The PDK used here is IHP SG13G2 with a modified .lib file: the timing, capacitance and power values were changed, while the .lef, .gds and wire RC files are unchanged. All results below are for the modified .lib, and differ from what the original PDK gives.

<file path="config.mk">
export PLATFORM = ihp-sg13g2
export DESIGN_NAME = iir_decimator
export DESIGN_NICKNAME = d
export VERILOG_FILES = /design/src/rtl/iir_decim_pkg.sv /design/src/rtl/sample_fifo.sv /design/src/rtl/iir_decimator.sv
export SDC_FILE = /design/constraint.sdc
export NUM_CORES = 1
export LEC_CHECK = 0
export BUFFER_PORTS_ARGS = -buffer_cell sg13g2_buf_2
export CAP_MARGIN = 10
export CELL_PAD_IN_SITES_DETAIL_PLACEMENT = 0
export CELL_PAD_IN_SITES_GLOBAL_PLACEMENT = 2
export CORE_UTILIZATION = 45
export DETAILED_ROUTE_END_ITERATION = 8
export LIB_FILES = /design/modified/sg13g2_stdcell_typ_1p20V_25C.lib
export PLACE_DENSITY = 0.94
export SLEW_MARGIN = 20
export SYNTH_ARGS = -nofsm -noshare
export SYNTH_HDL_FRONTEND = slang
export SYNTH_SLANG_ARGS = --single-unit
export TNS_END_PERCENT = 10
</file>
<file path="constraint.sdc">
create_clock -name clk -period 3.41 [get_ports clk]
set_input_delay 0.682 -clock clk [delete_from_list [all_inputs] [get_ports clk]]
set_output_delay 0.682 -clock clk [all_outputs]
set_load 0.05 [all_outputs]
</file>
<file path="src/rtl/iir_decim_pkg.sv">
// ----------------------------------------------------------------------------
// iir_decim_pkg
// Shared constants, types and helper functions for the IIR decimator slice.
//   clog2_const : constant-foldable ceil(log2(value)), valid in port widths.
//   sat_round   : round-half-up arithmetic right shift followed by clipping to
//                 a signed out_width range; reports whether clipping happened.
//   ACC_WIDTH / LVL_WIDTH : widths for the default block configuration.
// ----------------------------------------------------------------------------
package iir_decim_pkg;

    // Working width for the rounding/saturation helper. Every accumulator
    // must be narrower than this so the rounding offset can never overflow.
    localparam int CALC_WIDTH = 64;

    localparam int DEF_WIDTH      = 32;
    localparam int DEF_DECIM      = 4;
    localparam int DEF_FIFO_DEPTH = 4;

    function automatic int clog2_const(input int value);
        int res;
        res = 0;
        for (int i = 0; i < 31; i++) begin
            if ((32'sd1 <<< i) < value) begin
                res = i + 1;
            end else begin
                res = res;
            end
        end
        return res;
    endfunction

    localparam int ACC_WIDTH = DEF_WIDTH + clog2_const(DEF_DECIM);
    localparam int LVL_WIDTH = clog2_const(DEF_FIFO_DEPTH + 1);

    typedef struct packed {
        logic signed [CALC_WIDTH-1:0] clipped;
        logic                         sat;
    } sat_round_t;

    // (value + 2^(shift-1)) >>> shift, then clip to out_width signed bits.
    // shift must be at least 1.
    function automatic sat_round_t sat_round(
        input logic signed [CALC_WIDTH-1:0] value,
        input int                           shift,
        input int                           out_width
    );
        logic signed [CALC_WIDTH-1:0] w_half;
        logic signed [CALC_WIDTH-1:0] w_rnd;
        logic signed [CALC_WIDTH-1:0] w_max;
        logic signed [CALC_WIDTH-1:0] w_min;
        sat_round_t                   res;
        w_half = 64'sd1 <<< (shift - 1);
        w_rnd  = (value + w_half) >>> shift;
        w_max  = (64'sd1 <<< (out_width - 1)) - 64'sd1;
        w_min  = -(64'sd1 <<< (out_width - 1));
        if (w_rnd > w_max) begin
            res.clipped = w_max;
            res.sat     = 1'b1;
        end else if (w_rnd < w_min) begin
            res.clipped = w_min;
            res.sat     = 1'b1;
        end else begin
            res.clipped = w_rnd;
            res.sat     = 1'b0;
        end
        return res;
    endfunction

endpackage

</file>
<file path="src/rtl/sample_fifo.sv">
// ----------------------------------------------------------------------------
// sample_fifo
// Small first-in first-out buffer with a registered head word.
//   clk, rst   : clock, asynchronous active-low reset
//   push       : write push_data (ignored when full unless popping this edge)
//   pop        : remove the head (ignored when empty)
//   head       : oldest entry, 0 when empty; changes only on a pop or on a
//                write into an empty buffer
//   empty/full : occupancy status (registered)
//   level      : current number of entries
// ----------------------------------------------------------------------------
module sample_fifo
    import iir_decim_pkg::*;
#(
    parameter int WIDTH = 16,
    parameter int DEPTH = 4
) (
    input  logic                            clk,
    input  logic                            rst,
    input  logic                            push,
    input  logic [WIDTH-1:0]                push_data,
    input  logic                            pop,
    output logic [WIDTH-1:0]                head,
    output logic                            empty,
    output logic                            full,
    output logic [clog2_const(DEPTH+1)-1:0] level
);

    localparam int PTR_W = clog2_const(DEPTH);
    localparam int LVL_W = clog2_const(DEPTH + 1);
    localparam logic [LVL_W-1:0] LVL_FULL = LVL_W'(DEPTH);

    logic [WIDTH-1:0] r_mem [DEPTH];
    logic [PTR_W-1:0] r_rd_ptr;
    logic [PTR_W-1:0] r_wr_ptr;
    logic [LVL_W-1:0] r_level;
    logic [WIDTH-1:0] r_head;
    logic             r_empty;
    logic             r_full;

    logic             w_do_pop;
    logic             w_do_push;
    logic [PTR_W-1:0] w_rd_next;
    logic [LVL_W-1:0] w_remaining;
    logic [LVL_W-1:0] w_level_next;
    logic [WIDTH-1:0] w_head_next;

    // Qualify push/pop and compute next-state occupancy and read pointer.
    // A push at full is accepted only when a pop frees a slot on the same edge.
    always_comb begin
        w_do_pop     = pop && !r_empty;
        w_do_push    = push && (!r_full || w_do_pop);
        w_rd_next    = w_do_pop ? (r_rd_ptr + PTR_W'(1)) : r_rd_ptr;
        w_remaining  = w_do_pop ? (r_level - LVL_W'(1)) : r_level;
        w_level_next = w_do_push ? (w_remaining + LVL_W'(1)) : w_remaining;
    end

    // Next head word: if nothing older survives the pop, the incoming word
    // becomes the head directly; otherwise it is the stored entry at the new
    // read pointer.
    always_comb begin
        w_head_next = '0;
        if (w_level_next == LVL_W'(0)) begin
            w_head_next = '0;
        end else if (w_do_push && (w_remaining == LVL_W'(0))) begin
            w_head_next = push_data;
        end else begin
            w_head_next = r_mem[w_rd_next];
        end
    end

    // Storage, pointers, level and registered status/head.
    always_ff @(posedge clk or negedge rst) begin
        if (!rst) begin
            for (int i = 0; i < DEPTH; i++) begin
                r_mem[i] <= '0;
            end
            r_rd_ptr <= '0;
            r_wr_ptr <= '0;
            r_level  <= '0;
            r_head   <= '0;
            r_empty  <= 1'b1;
            r_full   <= 1'b0;
        end else begin
            if (w_do_push) begin
                r_mem[r_wr_ptr] <= push_data;
                r_wr_ptr        <= r_wr_ptr + PTR_W'(1);
            end
            r_rd_ptr <= w_rd_next;
            r_level  <= w_level_next;
            r_head   <= w_head_next;
            r_empty  <= (w_level_next == LVL_W'(0));
            r_full   <= (w_level_next == LVL_FULL);
        end
    end

    assign head  = r_head;
    assign empty = r_empty;
    assign full  = r_full;
    assign level = r_level;

endmodule

</file>
<file path="src/rtl/iir_decimator.sv">
// ----------------------------------------------------------------------------
// iir_decimator
// Averages each block of DECIM signed input samples, requantises by SHIFT with
// round-half-up, saturates to OUT_WIDTH bits and buffers results in a FIFO
// read through a valid/ready handshake. Never backpressures the source:
// results arriving at a full FIFO are dropped.
//   clk, rst              : clock, asynchronous active-low reset
//   xin, xin_valid        : input sample and its qualifier
//   yout, yout_valid      : FIFO head (0 when empty) and not-empty
//   yout_ready            : sink takes the head when valid && ready
//   fifo_level            : FIFO occupancy
//   sat_flag, drop_flag   : sticky saturation / discard indicators
// ----------------------------------------------------------------------------
module iir_decimator
    import iir_decim_pkg::*;
#(
    parameter int WIDTH      = DEF_WIDTH,
    parameter int DECIM      = DEF_DECIM,
    parameter int SHIFT      = 16,
    parameter int OUT_WIDTH  = 16,
    parameter int FIFO_DEPTH = DEF_FIFO_DEPTH
) (
    input  logic                                clk,
    input  logic                                rst,
    input  logic signed [WIDTH-1:0]             xin,
    input  logic                                xin_valid,
    output logic signed [OUT_WIDTH-1:0]         yout,
    output logic                                yout_valid,
    input  logic                                yout_ready,
    output logic [$clog2(FIFO_DEPTH+1)-1:0]     fifo_level,
    output logic                                sat_flag,
    output logic                                drop_flag
);

    localparam int L     = clog2_const(DECIM);
    localparam int ACC_W = WIDTH + L;
    localparam int LVL_W = clog2_const(FIFO_DEPTH + 1);
    localparam logic [L-1:0] CNT_LAST = L'(DECIM - 1);

    logic signed [ACC_W-1:0]     r_acc;
    logic [L-1:0]                r_cnt;
    logic [OUT_WIDTH-1:0]        r_res;
    logic                        r_pend;
    logic                        r_sat;
    logic                        r_drop;

    logic signed [ACC_W-1:0]     w_sum;
    logic signed [CALC_WIDTH-1:0] w_sum_ext;
    sat_round_t                  w_sr;
    logic                        w_block_done;
    logic                        w_pop;
    logic [OUT_WIDTH-1:0]        w_head;
    logic                        w_empty;
    logic                        w_full;
    logic [LVL_W-1:0]            w_level;

    // Block sum including the current sample, then round/shift/saturate.
    // The accumulator is L bits wider than a sample so DECIM samples never wrap.
    always_comb begin
        w_sum        = r_acc + {{L{xin[WIDTH-1]}}, xin};
        w_sum_ext    = {{(CALC_WIDTH - ACC_W){w_sum[ACC_W-1]}}, w_sum};
        w_sr         = sat_round(w_sum_ext, L + SHIFT, OUT_WIDTH);
        w_block_done = xin_valid && (r_cnt == CNT_LAST);
        w_pop        = !w_empty && yout_ready;
    end

    // Accumulator and in-block sample counter; idle cycles hold both.
    always_ff @(posedge clk or negedge rst) begin
        if (!rst) begin
            r_acc <= '0;
            r_cnt <= '0;
        end else if (xin_valid) begin
            if (r_cnt == CNT_LAST) begin
                r_acc <= '0;
                r_cnt <= '0;
            end else begin
                r_acc <= w_sum;
                r_cnt <= r_cnt + L'(1);
            end
        end
    end

    // Result register with its pending bit (pending lasts one cycle: the
    // write stage consumes it on the following edge) and sticky saturation.
    always_ff @(posedge clk or negedge rst) begin
        if (!rst) begin
            r_res  <= '0;
            r_pend <= 1'b0;
            r_sat  <= 1'b0;
        end else begin
            r_pend <= w_block_done;
            if (w_block_done) begin
                r_res <= w_sr.clipped[OUT_WIDTH-1:0];
                if (w_sr.sat) begin
                    r_sat <= 1'b1;
                end
            end
        end
    end

    // Sticky drop: pending result meets a full FIFO that is not popping.
    always_ff @(posedge clk or negedge rst) begin
        if (!rst) begin
            r_drop <= 1'b0;
        end else if (r_pend && w_full && !w_pop) begin
            r_drop <= 1'b1;
        end
    end

    sample_fifo #(
        .WIDTH (OUT_WIDTH),
        .DEPTH (FIFO_DEPTH)
    ) u_fifo (
        .clk       (clk),
        .rst       (rst),
        .push      (r_pend),
        .push_data (r_res),
        .pop       (w_pop),
        .head      (w_head),
        .empty     (w_empty),
        .full      (w_full),
        .level     (w_level)
    );

    assign yout       = w_head;
    assign yout_valid = !w_empty;
    assign fifo_level = w_level;
    assign sat_flag   = r_sat;
    assign drop_flag  = r_drop;

endmodule

</file>
<file path="ihp-sg13g2_excerpts/config.mk">
# Excerpt of ihp-sg13g2/config.mk
# A value set with ?= is a default, which the design's own settings replace.
export DONT_USE_CELLS += \
sg13g2_lgcp_1 \
sg13g2_sighold \
sg13g2_slgcp_1 \
sg13g2_dfrbp_2
export MIN_ROUTING_LAYER    ?= Metal2
export MAX_ROUTING_LAYER    ?= Metal5
</file>
<file path="ihp-sg13g2_excerpts/tech.lef">
# Excerpt of ihp-sg13g2/lef/sg13g2_tech.lef
LAYER Metal1
  TYPE ROUTING ;
  DIRECTION HORIZONTAL ;
  PITCH 0.42 ;
  WIDTH 0.16 ;
END Metal1
LAYER Metal2
  TYPE ROUTING ;
  DIRECTION VERTICAL ;
  PITCH 0.48 ;
  WIDTH 0.20 ;
END Metal2
LAYER Metal3
  TYPE ROUTING ;
  DIRECTION HORIZONTAL ;
  PITCH 0.42 ;
  WIDTH 0.20 ;
END Metal3
LAYER Metal4
  TYPE ROUTING ;
  DIRECTION VERTICAL ;
  PITCH 0.48 ;
  WIDTH 0.20 ;
END Metal4
LAYER Metal5
  TYPE ROUTING ;
  DIRECTION HORIZONTAL ;
  PITCH 0.42 ;
  WIDTH 0.20 ;
END Metal5
# Excerpt of ihp-sg13g2/lef/sg13g2_stdcell.lef
SITE CoreSite
  CLASS CORE ;
  SIZE 0.48 BY 3.78 ;
END CoreSite
</file>
<file path="ihp-sg13g2_excerpts/setRC.tcl">
# Excerpt of ihp-sg13g2/setRC.tcl
# kohm/um and pF/um, for estimates until the routed wires are extracted.
set_layer_rc -layer Metal2 -resistance 2.53519E-03 -capacitance 1.69121E-04
set_layer_rc -layer Metal3 -resistance 1.54329E-03 -capacitance 1.82832E-04
set_layer_rc -layer Metal4 -resistance 6.31424E-04 -capacitance 1.66454E-04
set_layer_rc -layer Metal5 -resistance 6.84051E-04 -capacitance 8.57431E-05
set_wire_rc -signal -resistance 2.07259E-03 -capacitance 1.73072E-04
set_wire_rc -clock -resistance 2.48603E-03 -capacitance 1.44812E-04
</file>
<file path="ihp-sg13g2_excerpts/modified/cells.lib">
/* modified .lib: these are not the original PDK's values */
/* An excerpt, not the whole library; the values are the modified ones that the flow read. It holds,
   for a selection of cell families, the type with the most total area after synthesis of the first
   run. Some cells of the worst setup path after synthesis of the first run are included. Delay
   tables are given for some arcs of that path, cut to the rows and columns near its slews and
   loads. Where several tables fit an arc's edges, the slowest sets its delay; tables that set no
   delay on this path are left out. Further tables are examples, with their first few index points
   only. Other cells, attributes and tables are omitted. */
/* /design/modified/sg13g2_stdcell_typ_1p20V_25C.lib (modified) */
library (sg13g2_stdcell_typ_1p20V_25C) {
  delay_model : table_lookup;
  capacitive_load_unit (1,pf);
  leakage_power_unit : "1pW";
  time_unit : "1ns";
  voltage_unit : "1V";
  nom_voltage : 1.2;
  power_lut_template (POWER_7x7ds1) {
    variable_1 : input_transition_time;
    variable_2 : total_output_net_capacitance;
  }
  lu_table_template (TIMING_DELAY_7x7ds1) {
    variable_1 : input_net_transition;
    variable_2 : total_output_net_capacitance;
  }
  power_lut_template (passive_POWER_7x1ds1) {
    variable_1 : input_transition_time;
  }
  cell (sg13g2_a21oi_1) {
    area : 9.072;
    cell_leakage_power : 206.059;
    pin (Y) {
      direction : "output";
      function : "!((A1*A2)+B1)";
    }
    pin (A1) {
      direction : "input";
      capacitance : 0.00277281;
    }
    pin (A2) {
      direction : "input";
      capacitance : 0.00280553;
    }
    pin (B1) {
      direction : "input";
      capacitance : 0.00264803;
    }
  }
  cell (sg13g2_a221oi_1) {
    area : 14.5152;
    pin (Y) {
      direction : "output";
      function : "!((A1*A2)+(B1*B2)+C1)";
      timing () {
        related_pin : "A1";
        timing_sense : negative_unate;
        timing_type : combinational;
        when : "(A2 * B1 * !B2 * !C1)";
        cell_rise (TIMING_DELAY_7x7ds1) {
          index_1 ("0.0186, 0.0966, 0.174");
          index_2 ("0.001, 0.0234");
          values ( \
            "0.0630061, 0.181336", \
            "0.0797308, 0.199302", \
            "0.0913385, 0.212844" \
          );
        }
      }
    }
    pin (A1) {
      direction : "input";
      capacitance : 0.00272923;
    }
    pin (A2) {
      direction : "input";
      capacitance : 0.00276227;
    }
    pin (B1) {
      direction : "input";
      capacitance : 0.00269057;
    }
    pin (B2) {
      direction : "input";
      capacitance : 0.00277894;
    }
    pin (C1) {
      direction : "input";
      capacitance : 0.00262743;
    }
  }
  cell (sg13g2_and2_1) {
    area : 9.072;
    cell_leakage_power : 251.826;
    pin (X) {
      direction : "output";
      function : "(A*B)";
    }
    pin (A) {
      direction : "input";
      capacitance : 0.00221203;
    }
    pin (B) {
      direction : "input";
      capacitance : 0.00220642;
    }
  }
  cell (sg13g2_and3_1) {
    area : 12.7008;
    pin (X) {
      direction : "output";
      function : "(A*B*C)";
      timing () {
        related_pin : "A";
        timing_sense : positive_unate;
        timing_type : combinational;
        cell_rise (TIMING_DELAY_7x7ds1) {
          index_1 ("0.174, 0.3294, 0.6408");
          index_2 ("0.001, 0.0234, 0.039");
          values ( \
            "0.128916, 0.198027, 0.23743", \
            "0.158824, 0.229996, 0.269473", \
            "0.201173, 0.278995, 0.31857" \
          );
        }
      }
    }
    pin (A) {
      direction : "input";
      capacitance : 0.00220608;
    }
    pin (B) {
      direction : "input";
      capacitance : 0.00218754;
    }
    pin (C) {
      direction : "input";
      capacitance : 0.00219456;
    }
  }
  cell (sg13g2_buf_1) {
    area : 7.2576;
    cell_leakage_power : 239.388;
    pin (X) {
      direction : "output";
      function : "A";
      timing () {
        related_pin : "A";
        timing_sense : positive_unate;
        timing_type : combinational;
        cell_rise (TIMING_DELAY_7x7ds1) {
          index_1 ("0.0186, 0.0966");
          index_2 ("0.001, 0.0234");
          values ( \
            "0.0417488, 0.0968646", \
            "0.0696984, 0.125352" \
          );
        }
      }
    }
    pin (A) {
      direction : "input";
      capacitance : 0.00208232;
    }
  }
  cell (sg13g2_dfrbpq_1) {
    area : 48.9888;
    cell_leakage_power : 1163.98;
    pin (Q) {
      direction : "output";
      function : "IQ";
      timing () {
        related_pin : "CLK";
        timing_sense : non_unate;
        timing_type : rising_edge;
        cell_rise (TIMING_DELAY_7x7ds1) {
          index_1 ("0.0186, 0.0966");
          index_2 ("0.001, 0.0234");
          values ( \
            "0.117234, 0.166167", \
            "0.145412, 0.194776" \
          );
        }
      }
    }
    pin (CLK) {
      direction : "input";
      capacitance : 0.00299125;
      internal_power () {
        rise_power (passive_POWER_7x1ds1) {
          index_1 ("0.0186, 0.0966");
          values ( \
            "0.0111573, 0.0107671" \
          );
        }
      }
    }
    pin (D) {
      direction : "input";
      capacitance : 0.00153319;
    }
    pin (RESET_B) {
      direction : "input";
      capacitance : 0.00549359;
    }
    ff (IQ,IQN) {
      clear : "RESET_B'";
      clocked_on : "CLK";
      next_state : "D";
    }
  }
  cell (sg13g2_inv_1) {
    area : 5.4432;
    cell_leakage_power : 71.1936;
    pin (Y) {
      direction : "output";
      function : "!(A)";
      timing () {
        related_pin : "A";
        timing_sense : negative_unate;
        timing_type : combinational;
        cell_rise (TIMING_DELAY_7x7ds1) {
          index_1 ("0.0186, 0.0966, 0.174");
          index_2 ("0.001, 0.0234");
          values ( \
            "0.0141896, 0.0585789", \
            "0.027485, 0.0878915", \
            "0.0341269, 0.111111" \
          );
        }
      }
    }
    pin (A) {
      direction : "input";
      capacitance : 0.0025807;
    }
  }
  cell (sg13g2_mux2_1) {
    area : 18.144;
    cell_leakage_power : 507.458;
    pin (X) {
      direction : "output";
      function : "(!S*A0)+(S*A1)";
      timing () {
        related_pin : "A0";
        timing_sense : positive_unate;
        timing_type : combinational;
        cell_rise (TIMING_DELAY_7x7ds1) {
          index_1 ("0.0186, 0.0966");
          index_2 ("0.001, 0.0234, 0.039");
          values ( \
            "0.0567666, 0.107509, 0.139404", \
            "0.0822841, 0.133266, 0.16523" \
          );
        }
      }
      internal_power () {
        related_pin : "S";
        rise_power (POWER_7x7ds1) {
          index_1 ("0.0186, 0.0966, 0.174");
          index_2 ("0.001, 0.0234, 0.039");
          values ( \
            "0.0127075, 0.0132403, 0.0132788", \
            "0.0125796, 0.0130854, 0.0131672", \
            "0.0125359, 0.0129426, 0.0130289" \
          );
        }
      }
    }
    pin (A0) {
      direction : "input";
      capacitance : 0.00305861;
    }
    pin (A1) {
      direction : "input";
      capacitance : 0.00317307;
    }
    pin (S) {
      direction : "input";
      capacitance : 0.00555534;
    }
  }
  cell (sg13g2_nand2_1) {
    area : 7.2576;
    cell_leakage_power : 168.178;
    pin (Y) {
      direction : "output";
      function : "!(A*B)";
    }
    pin (A) {
      direction : "input";
      capacitance : 0.00320338;
    }
    pin (B) {
      direction : "input";
      capacitance : 0.00330571;
    }
  }
  cell (sg13g2_nand4_1) {
    area : 10.8864;
    pin (Y) {
      direction : "output";
      function : "!(A*B*C*D)";
      timing () {
        related_pin : "C";
        timing_sense : negative_unate;
        timing_type : combinational;
        cell_fall (TIMING_DELAY_7x7ds1) {
          index_1 ("0.0186, 0.0966, 0.174");
          index_2 ("0.001, 0.0234");
          values ( \
            "0.0665193, 0.215976", \
            "0.0880656, 0.241166", \
            "0.103121, 0.263063" \
          );
        }
      }
    }
    pin (A) {
      direction : "input";
      capacitance : 0.00318684;
    }
    pin (B) {
      direction : "input";
      capacitance : 0.00334148;
    }
    pin (C) {
      direction : "input";
      capacitance : 0.00336227;
    }
    pin (D) {
      direction : "input";
      capacitance : 0.00332927;
    }
  }
  cell (sg13g2_nor2_1) {
    area : 7.2576;
    cell_leakage_power : 113.605;
    pin (Y) {
      direction : "output";
      function : "!(A+B)";
    }
    pin (A) {
      direction : "input";
      capacitance : 0.00316231;
    }
    pin (B) {
      direction : "input";
      capacitance : 0.00303582;
    }
  }
  cell (sg13g2_nor4_2) {
    area : 21.7728;
    pin (Y) {
      direction : "output";
      function : "!(A+B+C+D)";
      timing () {
        related_pin : "D";
        timing_sense : negative_unate;
        timing_type : combinational;
        cell_rise (TIMING_DELAY_7x7ds1) {
          index_1 ("0.0186, 0.0966");
          index_2 ("0.001, 0.0468");
          values ( \
            "0.0485674, 0.265133", \
            "0.067499, 0.285114" \
          );
        }
      }
    }
    pin (A) {
      direction : "input";
      capacitance : 0.00598924;
    }
    pin (B) {
      direction : "input";
      capacitance : 0.00594585;
    }
    pin (C) {
      direction : "input";
      capacitance : 0.00589894;
    }
    pin (D) {
      direction : "input";
      capacitance : 0.00575533;
    }
  }
  cell (sg13g2_o21ai_1) {
    area : 9.072;
    cell_leakage_power : 148.169;
    pin (Y) {
      direction : "output";
      function : "!((A1+A2)*B1)";
      timing () {
        related_pin : "A1";
        timing_sense : negative_unate;
        timing_type : combinational;
        cell_rise (TIMING_DELAY_7x7ds1) {
          index_1 ("0.0186, 0.0966");
          index_2 ("0.001, 0.0234, 0.039");
          values ( \
            "0.0461206, 0.154303, 0.228379", \
            "0.0657903, 0.176662, 0.250934" \
          );
        }
      }
      internal_power () {
        related_pin : "B1";
        rise_power (POWER_7x7ds1) {
          index_1 ("0.0186, 0.0966");
          index_2 ("0.001, 0.0234, 0.039");
          values ( \
            "0.00201958, 0.00263202, 0.00262293", \
            "0.00183669, 0.00235055, 0.00239703" \
          );
        }
      }
    }
    pin (A1) {
      direction : "input";
      capacitance : 0.00316926;
    }
    pin (A2) {
      direction : "input";
      capacitance : 0.00314016;
    }
    pin (B1) {
      direction : "input";
      capacitance : 0.00301705;
    }
  }
  cell (sg13g2_or2_1) {
    area : 9.072;
    cell_leakage_power : 249.322;
    pin (X) {
      direction : "output";
      function : "(A+B)";
    }
    pin (A) {
      direction : "input";
      capacitance : 0.00207375;
    }
    pin (B) {
      direction : "input";
      capacitance : 0.00192958;
    }
  }
  cell (sg13g2_or4_1) {
    area : 14.5152;
    pin (X) {
      direction : "output";
      function : "(A+B+C+D)";
      timing () {
        related_pin : "B";
        timing_sense : positive_unate;
        timing_type : combinational;
        cell_fall (TIMING_DELAY_7x7ds1) {
          index_1 ("0.0186, 0.0966");
          index_2 ("0.001, 0.0234, 0.039");
          values ( \
            "0.135994, 0.201193, 0.232121", \
            "0.155888, 0.221206, 0.252269" \
          );
        }
      }
    }
    pin (A) {
      direction : "input";
      capacitance : 0.00217379;
    }
    pin (B) {
      direction : "input";
      capacitance : 0.00209761;
    }
    pin (C) {
      direction : "input";
      capacitance : 0.00207009;
    }
    pin (D) {
      direction : "input";
      capacitance : 0.00200112;
    }
  }
  cell (sg13g2_xor2_1) {
    area : 14.5152;
    cell_leakage_power : 340.063;
    pin (X) {
      direction : "output";
      function : "(A^B)";
      timing () {
        related_pin : "A";
        timing_sense : positive_unate;
        timing_type : combinational;
        when : "!B";
        cell_rise (TIMING_DELAY_7x7ds1) {
          index_1 ("0.0186, 0.0966");
          index_2 ("0.001, 0.0234, 0.039");
          values ( \
            "0.0617784, 0.17685, 0.254638", \
            "0.0934837, 0.207973, 0.285953" \
          );
        }
      }
    }
    pin (A) {
      direction : "input";
      capacitance : 0.00614744;
    }
    pin (B) {
      direction : "input";
      capacitance : 0.0054951;
    }
  }
}
</file>
(results with the modified .lib)
Use of the excerpt's cells after synthesis of the first run
Cells by type: dfrbpq_1 (number 144, area 7054.4 µm²); mux2_1 (number 87, area 1578.5 µm²); o21ai_1 (number 77, area 698.5 µm²); nand2_1 (number 92, area 667.7 µm²); buf_1 (number 89, area 645.9 µm²); a21oi_1 (number 59, area 535.2 µm²); xor2_1 (number 36, area 522.5 µm²); and2_1 (number 35, area 317.5 µm²); nor2_1 (number 42, area 304.8 µm²); or2_1 (number 31, area 281.2 µm²); a221oi_1 (number 17, area 246.8 µm²); inv_1 (number 43, area 234.1 µm²); and3_1 (number 10, area 127.0 µm²); nand4_1 (number 9, area 98.0 µm²); or4_1 (number 2, area 29.0 µm²); nor4_2 (number 1, area 21.8 µm²); other types (18) (number 209, area 2849.9 µm²); total (number 983, area 16212.9 µm²).

Cell delays on the worst setup path before layout of the first run
OpenSTA, ideal clock, no wires.

Path kind: input to register. Input arrival: 0.6820 ns.

Arc by arc: buf_8 (timing arc A->X, edge in and out rise->rise, input slew 0.0000 ns, load capacitance 0.0235 pF, arc delay 0.0467 ns); xor2_1 (timing arc A->X, edge in and out rise->rise, input slew 0.0204 ns, load capacitance 0.0104 pF, arc delay 0.1107 ns); nand4_1 (timing arc C->Y, edge in and out rise->fall, input slew 0.0973 ns, load capacitance 0.0095 pF, arc delay 0.1466 ns); nor3_1 (timing arc A->Y, edge in and out fall->rise, input slew 0.1216 ns, load capacitance 0.0027 pF, arc delay 0.0956 ns); a221oi_1 (timing arc B1->Y, edge in and out rise->fall, input slew 0.0634 ns, load capacitance 0.0033 pF, arc delay 0.0437 ns); buf_4 (timing arc A->X, edge in and out fall->fall, input slew 0.0405 ns, load capacitance 0.0112 pF, arc delay 0.0673 ns); a221oi_1 (timing arc B1->Y, edge in and out fall->rise, input slew 0.0206 ns, load capacitance 0.0060 pF, arc delay 0.0834 ns); xnor2_1 (timing arc A->Y, edge in and out rise->rise, input slew 0.0855 ns, load capacitance 0.0144 pF, arc delay 0.1370 ns); nand4_1 (timing arc C->Y, edge in and out rise->fall, input slew 0.1300 ns, load capacitance 0.0033 pF, arc delay 0.1103 ns); buf_4 (timing arc A->X, edge in and out fall->fall, input slew 0.0742 ns, load capacitance 0.0166 pF, arc delay 0.0840 ns); nor4_2 (timing arc D->Y, edge in and out fall->rise, input slew 0.0248 ns, load capacitance 0.0289 pF, arc delay 0.1819 ns); and3_1 (timing arc A->X, edge in and out rise->rise, input slew 0.2360 ns, load capacitance 0.0021 pF, arc delay 0.1443 ns); buf_1 (timing arc A->X, edge in and out rise->rise, input slew 0.0315 ns, load capacitance 0.0138 pF, arc delay 0.0780 ns); a21oi_1 (timing arc B1->Y, edge in and out rise->fall, input slew 0.0554 ns, load capacitance 0.0021 pF, arc delay 0.0210 ns); or4_1 (timing arc B->X, edge in and out fall->fall, input slew 0.0250 ns, load capacitance 0.0028 pF, arc delay 0.1427 ns); a221oi_1 (timing arc A1->Y, edge in and out fall->rise, input slew 0.0310 ns, load capacitance 0.0015 pF, arc delay 0.0684 ns).

Arrival time: 2.2436 ns. Required time: 3.3152 ns. Setup slack: 1.0716 ns.

(results with the modified .lib)
==> results of run 1 <==
flip-flops by register name, summed over array words and instances (netlist names):
register	cells
u_fifo.r_wr_ptr	2
u_fifo.r_mem	64
sat_flag	1
r_acc	34
r_pend	1
r_res	16
u_fifo.head	16
u_fifo.r_rd_ptr	2
u_fifo.level	3
drop_flag	1
r_cnt	2
u_fifo.full	1
u_fifo.empty	1
cells in the mapped netlist:
library cell	n	share of area, %
a21o_1	18	1.4
a21oi_1	59	3.3
a221oi_1	17	1.5
a22oi_1	15	1.0
and2_1	35	2.0
and3_1	10	0.78
and4_1	2	0.18
buf_1	89	4.0
buf_2	9	0.50
buf_4	4	0.36
buf_8	7	1.0
dfrbpq_1	144	44
inv_1	43	1.4
mux2_1	87	9.7
mux4_1	16	3.8
nand2_1	92	4.1
nand2_2	2	0.13
nand2b_1	13	0.73
nand2b_2	2	0.18
nand3_1	37	2.1
nand3b_1	11	0.86
nand4_1	9	0.60
nor2_1	42	1.9
nor2_2	1	0.067
nor2b_1	12	0.67
nor3_1	18	1.0
nor4_1	3	0.20
nor4_2	1	0.13
o21ai_1	77	4.3
or2_1	31	1.7
or3_1	6	0.47
or4_1	2	0.18
xnor2_1	33	3.0
xor2_1	36	3.2
routing by layer:
layer	part of all wire [%]	routed length [microns]	track usage [%]
Metal4	1.6	432	0.0173
Metal3	45	12500	11.9
Metal5	0	0	0
Metal2	53	14900	18.1
where the power goes:
part	internal [mW]	total (mW)	switching (mW)
Combinational	1.90	3.34	1.44
Clock	1.68	2.31	0.625
Sequential	3.38	3.80	0.424
Total	6.95	9.45	2.49
cells in the final DEF, fill, tap and decap left out, types with 3 or more instances in the layout:
| master | n |
|---|---|
| dfrbpq_1 | 144 |
| nand2_1 | 92 |
| mux2_1 | 87 |
| o21ai_1 | 77 |
| buf_1 | 61 |
| buf_2 | 60 |
| a21oi_1 | 59 |
| inv_1 | 43 |
| nor2_1 | 42 |
| nand3_1 | 37 |
| xor2_1 | 36 |
| and2_1 | 35 |
| xnor2_1 | 33 |
| buf_8 | 33 |
| or2_1 | 31 |
| nor3_1 | 18 |
| a21o_1 | 18 |
| a221oi_1 | 17 |
| mux4_1 | 16 |
| buf_16 | 16 |
| buf_4 | 16 |
| a22oi_1 | 15 |
| nand2b_1 | 13 |
| nor2b_1 | 12 |
| nand3b_1 | 11 |
| and3_1 | 10 |
| nand4_1 | 9 |
| or3_1 | 6 |
| nor4_1 | 3 |
final timing paths:
kind / from / end / slack, ns / cells past startpoint
min in group asynchronous: rst / r_cnt[1] / 0.60 / 1
max in group asynchronous: rst / u_fifo.r_mem[57] / 2.03 / 5
hold / removal: drop_flag / drop_flag / 0.22 / 1
setup / recovery: xin[13] / r_res[12] / 0.88 / 14
setup reg to reg: r_acc[13] / r_res[12] / 1.17 / 13
hold reg to reg: drop_flag / drop_flag / 0.22 / 1
metrics by stage:
step / hold slack, ns / utilization, %
after floorplan: 0.200 / -
after global placement: 0.212 / 46.4
final: 0.220 / 51.3
after CTS: 0.226 / 51.3
after global routing: 0.237 / 51.3
after detailed placement: 0.220 / 46.4
cell families (layout without fill, tap and decap cells):
group,after synthesis,count (layout),synth area share [%]
simple gates,329,329,18.0
flops,144,144,43.5
xor+xnor,69,69,6.18
compound gates,186,186,11.5
mux,103,103,13.5
buf+inv,152,229,7.31
final cells by class:
cell class	count	area, sq um	area share (%)
Multi-Input combinational cell	687	7970	44.3
Sequential cell	144	7050	39.2
Timing Repair Buffer	121	987	5.49
Inverter	43	234	1.30
Clock buffer	65	1740	9.65
worst register-to-register path, stage by stage (launching register included):
cell	delay, ns
dfrbpq_1	0.17
xor2_1	0.15
nand4_1	0.17
nor3_1	0.11
a221oi_1	0.11
a21oi_1	0.15
xnor2_1	0.17
nand4_1	0.23
nor4_2	0.13
nand4_1	0.32
nor2_2	0.11
nand2b_2	0.12
buf_1	0.15
nand3_1	0.06
==> flow_summary.ini, run 1 <==
[worst_setup_path]
path_delay_family = simple AND/OR/NAND/NOR gates
crit_path_cell_trace = buf_2 -> xor2_1 -> nand4_1 -> nor3_1 -> a221oi_1 -> a21oi_1 -> xnor2_1 -> nand4_1 -> nor4_2 -> nand4_1 -> nor2_2 -> nand2b_2 -> buf_1 -> nand3_1
crit_path_end_kind = flop
crit_path_max_fanout = 8
crit_slowest_cell = nand4_1
crit_buf_inv = 2
crit_required_ns = 3.61
max_stage_delay_ns = 0.32
path_class = input port to flop
arrival_ns = 2.73
cpMostUsedCell = nand4_1
cp-start-kind = input port

[clock_network]
h-tree-depth = 5
cts_tree = done
clkLatencyLatePin_ns = 0.30
cts_max_path_buffers = 3
post_cts_resized = 0
cts_made_buffers = 49
root_buffer = buf_8
cts.sinks = 144
cts_setup_buffers = 0
cts_hold_buffers = 0
clkTransAtPathRegs_ns = 0.02

[drt]
totalWireLength_microns = 27800
dr.pass1.iters = 4
vias = 6764
detail-route-antenna-nets = 0
drc = 0
viasPerCell = 6.38
wire_per_inst_microns = 26.2
drt_iter0_markers = 318

[placed_design]
place_ws_ns = 0.584
globalplace.congestion = 0.468
dp_hpwl_microns = 20800
placedCellCount = 995
io_buffers = 57
place_area_sq_mm = 0.0162

[layout]
fillers = 1927
area_growth_pct = 10.9
stdcell_count = 1060
nNetsFinal = 1082
final_area_sq_mm = 0.0180
drive_gt1_share_pct = 12.4
antenna_cells = 0

[sta]
worst_slew_pin_slew_ns = 0.677
drv_fanout = 1
setup_slack_ns = 0.881
rsz0062_at_grt = false
maxSlewHeadroom_pct = 73.0
min_period_ns = 2.53
clock_skew_ns = 0.0101
fin_setup_tns_ns = 0
finalCritPeriodShare_pct = 74.2
drv_slew = 0
setup_viol = 0
hold_viol_final = 0
fmax_mhz = 395

[power]
p_leak_nw = 2650
ir_drop_v = 0.00569
p_total_mw = 9.45
power_density_mw_per_mm2 = 525

[floorplan]
core_sq_mm = 0.0350
die_area_sq_mm = 0.0505
rows = 49
io_pins = 58
die_h_microns = 225
fp.dieW_microns = 225
start_util_pct = 46.3
taps = 0

[synthesis]
syn_nets = 1019
syn_area_per_cell_sq_um = 16.5
netlist_instances = 983
ys_seq_area_share_pct = 43.5
ys_warn_count = 1
netlist_area_sq_mm = 0.0162
synth_cell_type_count = 34
synth.ff_latch_count = 144

[grt]
grt_start_max_net_pins = 17
grt_antenna_before_repair = 0
grt_usage_pct = 7.34
grt_pass1_vias = 7000
grt_pass1_wl_microns = 44600
grt_overflow = 0

[job]
cap_viol_max_count = 0

[status]
outcome = finished, violations left
failed_checks = max-fanout violations

[hold_path]
worstHoldPathType = flop to flop
Note: power is estimated with default switching activity, not from simulation.
==> inputs of run 2 (changes only) <==
--- a/config.mk
+++ b/config.mk
@@ -9,10 +9,10 @@
 export CAP_MARGIN = 10
 export CELL_PAD_IN_SITES_DETAIL_PLACEMENT = 0
 export CELL_PAD_IN_SITES_GLOBAL_PLACEMENT = 2
-export CORE_UTILIZATION = 45
+export CORE_UTILIZATION = 38
 export DETAILED_ROUTE_END_ITERATION = 8
 export LIB_FILES = /design/modified/sg13g2_stdcell_typ_1p20V_25C.lib
-export PLACE_DENSITY = 0.94
+export PLACE_DENSITY = 0.85
 export SLEW_MARGIN = 20
 export SYNTH_ARGS = -nofsm -noshare
 export SYNTH_HDL_FRONTEND = slang
==> constraint.sdc (replaced) <==
create_clock -name clk -period 2 [get_ports clk]
set_input_delay 0.4 -clock clk [delete_from_list [all_inputs] [get_ports clk]]
set_output_delay 0.4 -clock clk [all_outputs]
set_load 0.05 [all_outputs]
(results with the modified .lib)
==> run 2 against run 1 <==
The run still ends with max-fanout violations unresolved. Critical endpoint is now r_res[13]. Clock skew increased by 0.0043 ns. Cell count increased by 10%. Die area increased by 15%. Power increased by 74%. Largest cell class unchanged.
==> flow_summary.ini, run 2 (same netlist as run 1, synthesis figures left out) <==
[power]
p_leak_nw = 3510
power_density_mw_per_mm2 = 873
ir_drop_v = 0.0170

[drt]
totalWireLength_microns = 29100
wire_per_inst_microns = 24.9
detail-route-antenna-nets = 0
dr.pass1.iters = 4
vias = 7029
drc = 0
drt_iter0_markers = 271
viasPerCell = 6.01

[grt]
grt_pass1_wl_microns = 46700
grt_antenna_before_repair = 0
grt_pass1_vias = 7307
grt_start_max_net_pins = 17
grt_overflow = 0
grt_usage_pct = 6.71

[layout]
area_growth_pct = 16.4
most-common-layout-cells = buf_1, dfrbpq_1, nand2_1
multi_input_area_sq_mm = 0.00798
antenna_cells = 0
drive_gt1_share_pct = 12.7
final_area_sq_mm = 0.0189
seq_area_sq_mm = 0.00705
fillers = 2486
largest_register = u_fifo.r_mem
largest_reg_flops = 64
reg_top3 = u_fifo.r_mem (64), r_acc (34)
nNetsFinal = 1191
final_common_cell = buf_1

[worst_setup_path]
path_class = flop to flop
reg2regPathDepth = 15
crit_path_end = r_res[13]
r2r_start = r_acc[16]
arrival_ns = 2.00
cp-start-kind = flop
reg2reg_to = r_res[13]
cp-startpoint = r_acc[16]
crit_path_end_kind = flop
rrSetupSlack_ns = 0.19
crit_path_max_fanout = 6
crit_required_ns = 2.18

[clock_network]
h-tree-depth = 5
cts_tree = done
cts_made_buffers = 49
cts_hold_buffers = 0
clkTransAtPathRegs_ns = 0.02
root_buffer = buf_8
clkLatencyLatePin_ns = 0.29
cts_setup_buffers = 0
cts.sinks = 144
cts_max_path_buffers = 3
post_cts_resized = 0

[floorplan]
io_pins = 58
die_area_sq_mm = 0.0584
taps = 0
die_h_microns = 242
core_sq_mm = 0.0420
rows = 54
fp.dieW_microns = 242
start_util_pct = 38.6

[status]
failed_checks = max-fanout violations
outcome = finished, violations left

[placed_design]
globalplace.congestion = 0.485
io_buffers = 57
dp_hpwl_microns = 23100
place_ws_ns = -0.137
place_area_sq_mm = 0.0171

[hold_path]
worstHoldPathType = flop to flop

[sta]
setup_slack_ns = 0.188
hold_viol_final = 0
fin_setup_tns_ns = 0
worst_slew_pin_slew_ns = 0.380
clock_skew_ns = 0.0145
drv_fanout = 1
fmax_mhz = 552
maxSlewHeadroom_pct = 84.9
drv_slew = 0
rsz0062_at_grt = false
min_period_ns = 1.81
finalCritPeriodShare_pct = 90.6
holdWs_ns = 0.214
setup_viol = 0

[job]
cap_viol_max_count = 0
[run 2: worst min path at each step]
stage                 to  cells past startpoint      start  slack, ns
6_report       drop_flag                      1  drop_flag       0.21
2_1_floorplan   r_acc[1]                      1   r_acc[1]       0.20
3_3_place_gp   drop_flag                      1  drop_flag       0.21
3_5_place_dp   r_acc[25]                      2  r_acc[25]       0.21
5_1_grt        drop_flag                      1  drop_flag       0.23
4_1_cts        r_acc[25]                      2  r_acc[25]       0.22
[run 2: critical path, cell delays in order, from the launching register on]
cell and delay (ns):
dfrbpq_1 0.18, xor2_1 0.15, nand4_1 0.14, nor4_1 0.14, o21ai_1 0.08, buf_2 0.08, nand4_1 0.04, buf_4 0.08
nor2b_1 0.08, xnor2_1 0.08, nor4_2 0.16, buf_1 0.11, and3_1 0.13, nor2b_1 0.03, or4_1 0.14, a221oi_1 0.10
[run 2: per-layer routing]
metal | routed length [microns] | share of wire [%] | track usage, %
Metal2 | 16200 | 55 | 16.9
Metal3 | 12600 | 43 | 10.6
Metal4 | 408 | 1.4 | 0
Metal5 | 0 | 0 | 0
[run 2: area by class of cell]
| type | instances | area share [%] |
|---|---|---|
| clock buffer | 65 | 9.20 |
| timing repair buffer | 230 | 9.89 |
| multi-input combinational | 687 | 42.3 |
| sequential | 144 | 37.4 |
| inverter | 43 | 1.24 |
[run 2: metrics by stage]
step,util [%],instances,power (mW)
2_1_floorplan,-,983,11.3
3_3_place_gp,40.7,1102,12.5
3_5_place_dp,40.7,1102,12.6
4_1_cts,44.9,1167,16.6
5_1_grt,44.9,1169,17.3
6_report,44.9,1169,16.5
[run 2: power breakdown]
part	total [mW]	switching, mW	internal (mW)
logic	6.11	2.58	3.53
clock network	3.89	1.03	2.86
registers	6.47	0.715	5.76
==> inputs of run 3 (changes only) <==
--- a/config.mk
+++ b/config.mk
@@ -5,14 +5,15 @@
 export SDC_FILE = /design/constraint.sdc
 export NUM_CORES = 1
 export LEC_CHECK = 0
+export ABC_AREA = 1
 export BUFFER_PORTS_ARGS = -buffer_cell sg13g2_buf_2
 export CAP_MARGIN = 10
 export CELL_PAD_IN_SITES_DETAIL_PLACEMENT = 0
 export CELL_PAD_IN_SITES_GLOBAL_PLACEMENT = 2
-export CORE_UTILIZATION = 38
+export CORE_UTILIZATION = 35
 export DETAILED_ROUTE_END_ITERATION = 8
 export LIB_FILES = /design/modified/sg13g2_stdcell_typ_1p20V_25C.lib
-export PLACE_DENSITY = 0.85
+export PLACE_DENSITY = 0.83
 export SLEW_MARGIN = 20
 export SYNTH_ARGS = -nofsm -noshare
 export SYNTH_HDL_FRONTEND = slang
(results with the modified .lib)
==> run 3 against run 2 <==
The flow finishes with violations (max-fanout violations, negative setup slack). Cell count rose by 11%. Clock skew fell by 0.0050 ns. Via count rose by 0.75%. Final area fell by 5.6%. Clock power barely moved. Area after synthesis fell by 11%. Non-clock buffer count rose by 13. Power fell by 7.3%. Largest cell class is now sequential cells. Highest routed layer unchanged.
==> flow_summary.ini, run 3 <==
[synthesis]
synth_comb_area_leader = compound AO/OA/AOI/OAI gates
synth_compound_area_share_pct = 19.8
synth_xor_area_share_pct = 3.70
syn_nets = 1066
ys_top_cells_by_count = nor2_1, inv_1, dfrbpq_1
synthSimpleGateAreaFrac_pct = 18.0
synth_mux_area_share_pct = 0
yosysMostFrequentCell = nor2_1
yosys.area.top_type = dfrbpq_1
syn_area_per_cell_sq_um = 14.1
ys_seq_area_share_pct = 48.7
synth.ff_latch_count = 144
netlist_instances = 1030
synthTopCellsByArea = dfrbpq_1, nor2_1, a21oi_1, inv_1, o21ai_1
ys_warn_count = 1
synth_cell_type_count = 30
netlist_area_sq_mm = 0.0145
synthDominantCellAreaShare_pct = 48.7
synthFlopType = dfrbpq_1

[sta]
fmax_mhz = 498
drv_slew = 0
rsz0062_at_grt = true
setup_slack_ns = -0.00716
worst_slew_pin_slew_ns = 0.366
holdWs_ns = 0.192
hold_viol_final = 0
min_period_ns = 2.01
drv_fanout = 1
setup_viol = 10
maxSlewHeadroom_pct = 85.4
clock_skew_ns = 0.00950
fin_setup_tns_ns = -0.0361
finalCritPeriodShare_pct = 100

[worst_setup_path]
crit_path_max_fanout = 5
crit_path_end_kind = flop
crit_required_ns = 2.20
path_class = input port to flop
max_stage_delay_ns = 0.12
cp-start-kind = input port
arrival_ns = 2.21
crit_slowest_cell = nor3_2
cpMostUsedCell = a21oi_2

[drt]
drc = 0
wire_per_inst_microns = 20.5
drt_iter0_markers = 274
vias = 7082
totalWireLength_microns = 26600
dr.pass1.iters = 4
viasPerCell = 5.45
detail-route-antenna-nets = 0

[grt]
grt_pass1_vias = 7447
grt_overflow = 0
grt_antenna_before_repair = 0
grt_usage_pct = 6.32
grt_start_max_net_pins = 17
grt_pass1_wl_microns = 43600

[clock_network]
cts_tree = done
cts_max_path_buffers = 3
h-tree-depth = 5
cts.sinks = 144
cts_made_buffers = 49
clkLatencyLatePin_ns = 0.29
cts_setup_buffers = 0
clkTransAtPathRegs_ns = 0.02
root_buffer = buf_8

[layout]
most-common-layout-cells = nor2_1, inv_1, buf_1
largest_reg_flops = 64
largest_register = u_fifo.r_mem
area_growth_pct = 22.9
fillers = 2570
reg_top3 = u_fifo.r_mem (64), r_acc (34)
antenna_cells = 0
stdcell_count = 1300
nNetsFinal = 1322
drive_gt1_share_pct = 14.3
final_common_cell = nor2_1

[floorplan]
die_area_sq_mm = 0.0569
start_util_pct = 35.6
fp.dieW_microns = 239
core_sq_mm = 0.0407
taps = 0
die_h_microns = 239
io_pins = 58
rows = 53

[placed_design]
io_buffers = 57
place_ws_ns = -0.309
globalplace.congestion = 0.485
dp_hpwl_microns = 20800
placedCellCount = 1235

[power]
power_density_mw_per_mm2 = 857
p_leak_nw = 3380
p_total_mw = 15.3
ir_drop_v = 0.0127

[hold_path]
worstHoldPathType = flop to flop

[status]
outcome = finished, violations left
failed_checks = max-fanout violations, negative setup slack

[job]
cap_viol_max_count = 0
[run 3: per-layer routing]
metal   wire length, microns  vias up  track usage, %
Metal1                     -     3953               -
Metal2                 13800     3065            14.8
Metal3                 12600       64            10.9
Metal4                   258        0               0
Metal5                     0        -               0
[run 3: repair_timing]
| action | 4_1_cts | 5_1_grt |
|---|---|---|
| hold buffers | 0 | 0 |
| gates cloned | 0 | 0 |
| setup endpoints to repair | 14 | 19 |
| resized for setup | 1 | 2 |
[run 3: report_power, final]
part | switching (mW) | internal [mW]
clock network | 1.06 | 2.86
logic | 2.98 | 2.22
registers | 0.424 | 5.72
[run 3: path summary, 6_finish.rpt]
check	start	to	slack (ns)	cells past startpoint
max	xin[1]	r_res[1]	-0.007	33
min	drop_flag	drop_flag	0.19	2
max reg2reg	r_acc[1]	r_res[1]	0.01	31
min reg2reg	drop_flag	drop_flag	0.19	2
max in group asynchronous	rst	u_fifo.r_mem[10]	1.10	4
min in group asynchronous	rst	u_fifo.r_mem[31]	0.47	2
[run 3: cell type report]
| type | count | area [sq um] | area share (%) |
|---|---|---|---|
| flip-flops and latches | 144 | 7050 | 39.6 |
| multi-input cells | 651 | 6030 | 33.9 |
| repair buffers | 243 | 1910 | 10.7 |
| clock buffers | 65 | 1740 | 9.75 |
| inverters | 197 | 1090 | 6.09 |
[run 3: per-stage QoR]
step	instance area [sq um]	utilization (%)
floorplan	14500	-
global placement	16100	39.5
detailed placement	16100	39.5
CTS	17800	43.8
global route	17800	43.8
finish	17800	43.8
[run 3: cells by family (layout without fill, tap and decap cells)]
| kind of cell | count (synthesis) | after routing |
|---|---|---|
| xor gates and xnor gates | 37 | 37 |
| buffers and inverters | 235 | 505 |
| and+or+nand+nor | 330 | 330 |
| AOI/OAI and AO/OA | 284 | 284 |
| DFF | 144 | 144 |
[run 3: critical path: cells and delay by family]
family / cells / cell delay (ns)
AO/OA/AOI/OAI: 17 / 0.99
AND/OR/NAND/NOR: 10 / 0.58
buffers and inverters: 6 / 0.21
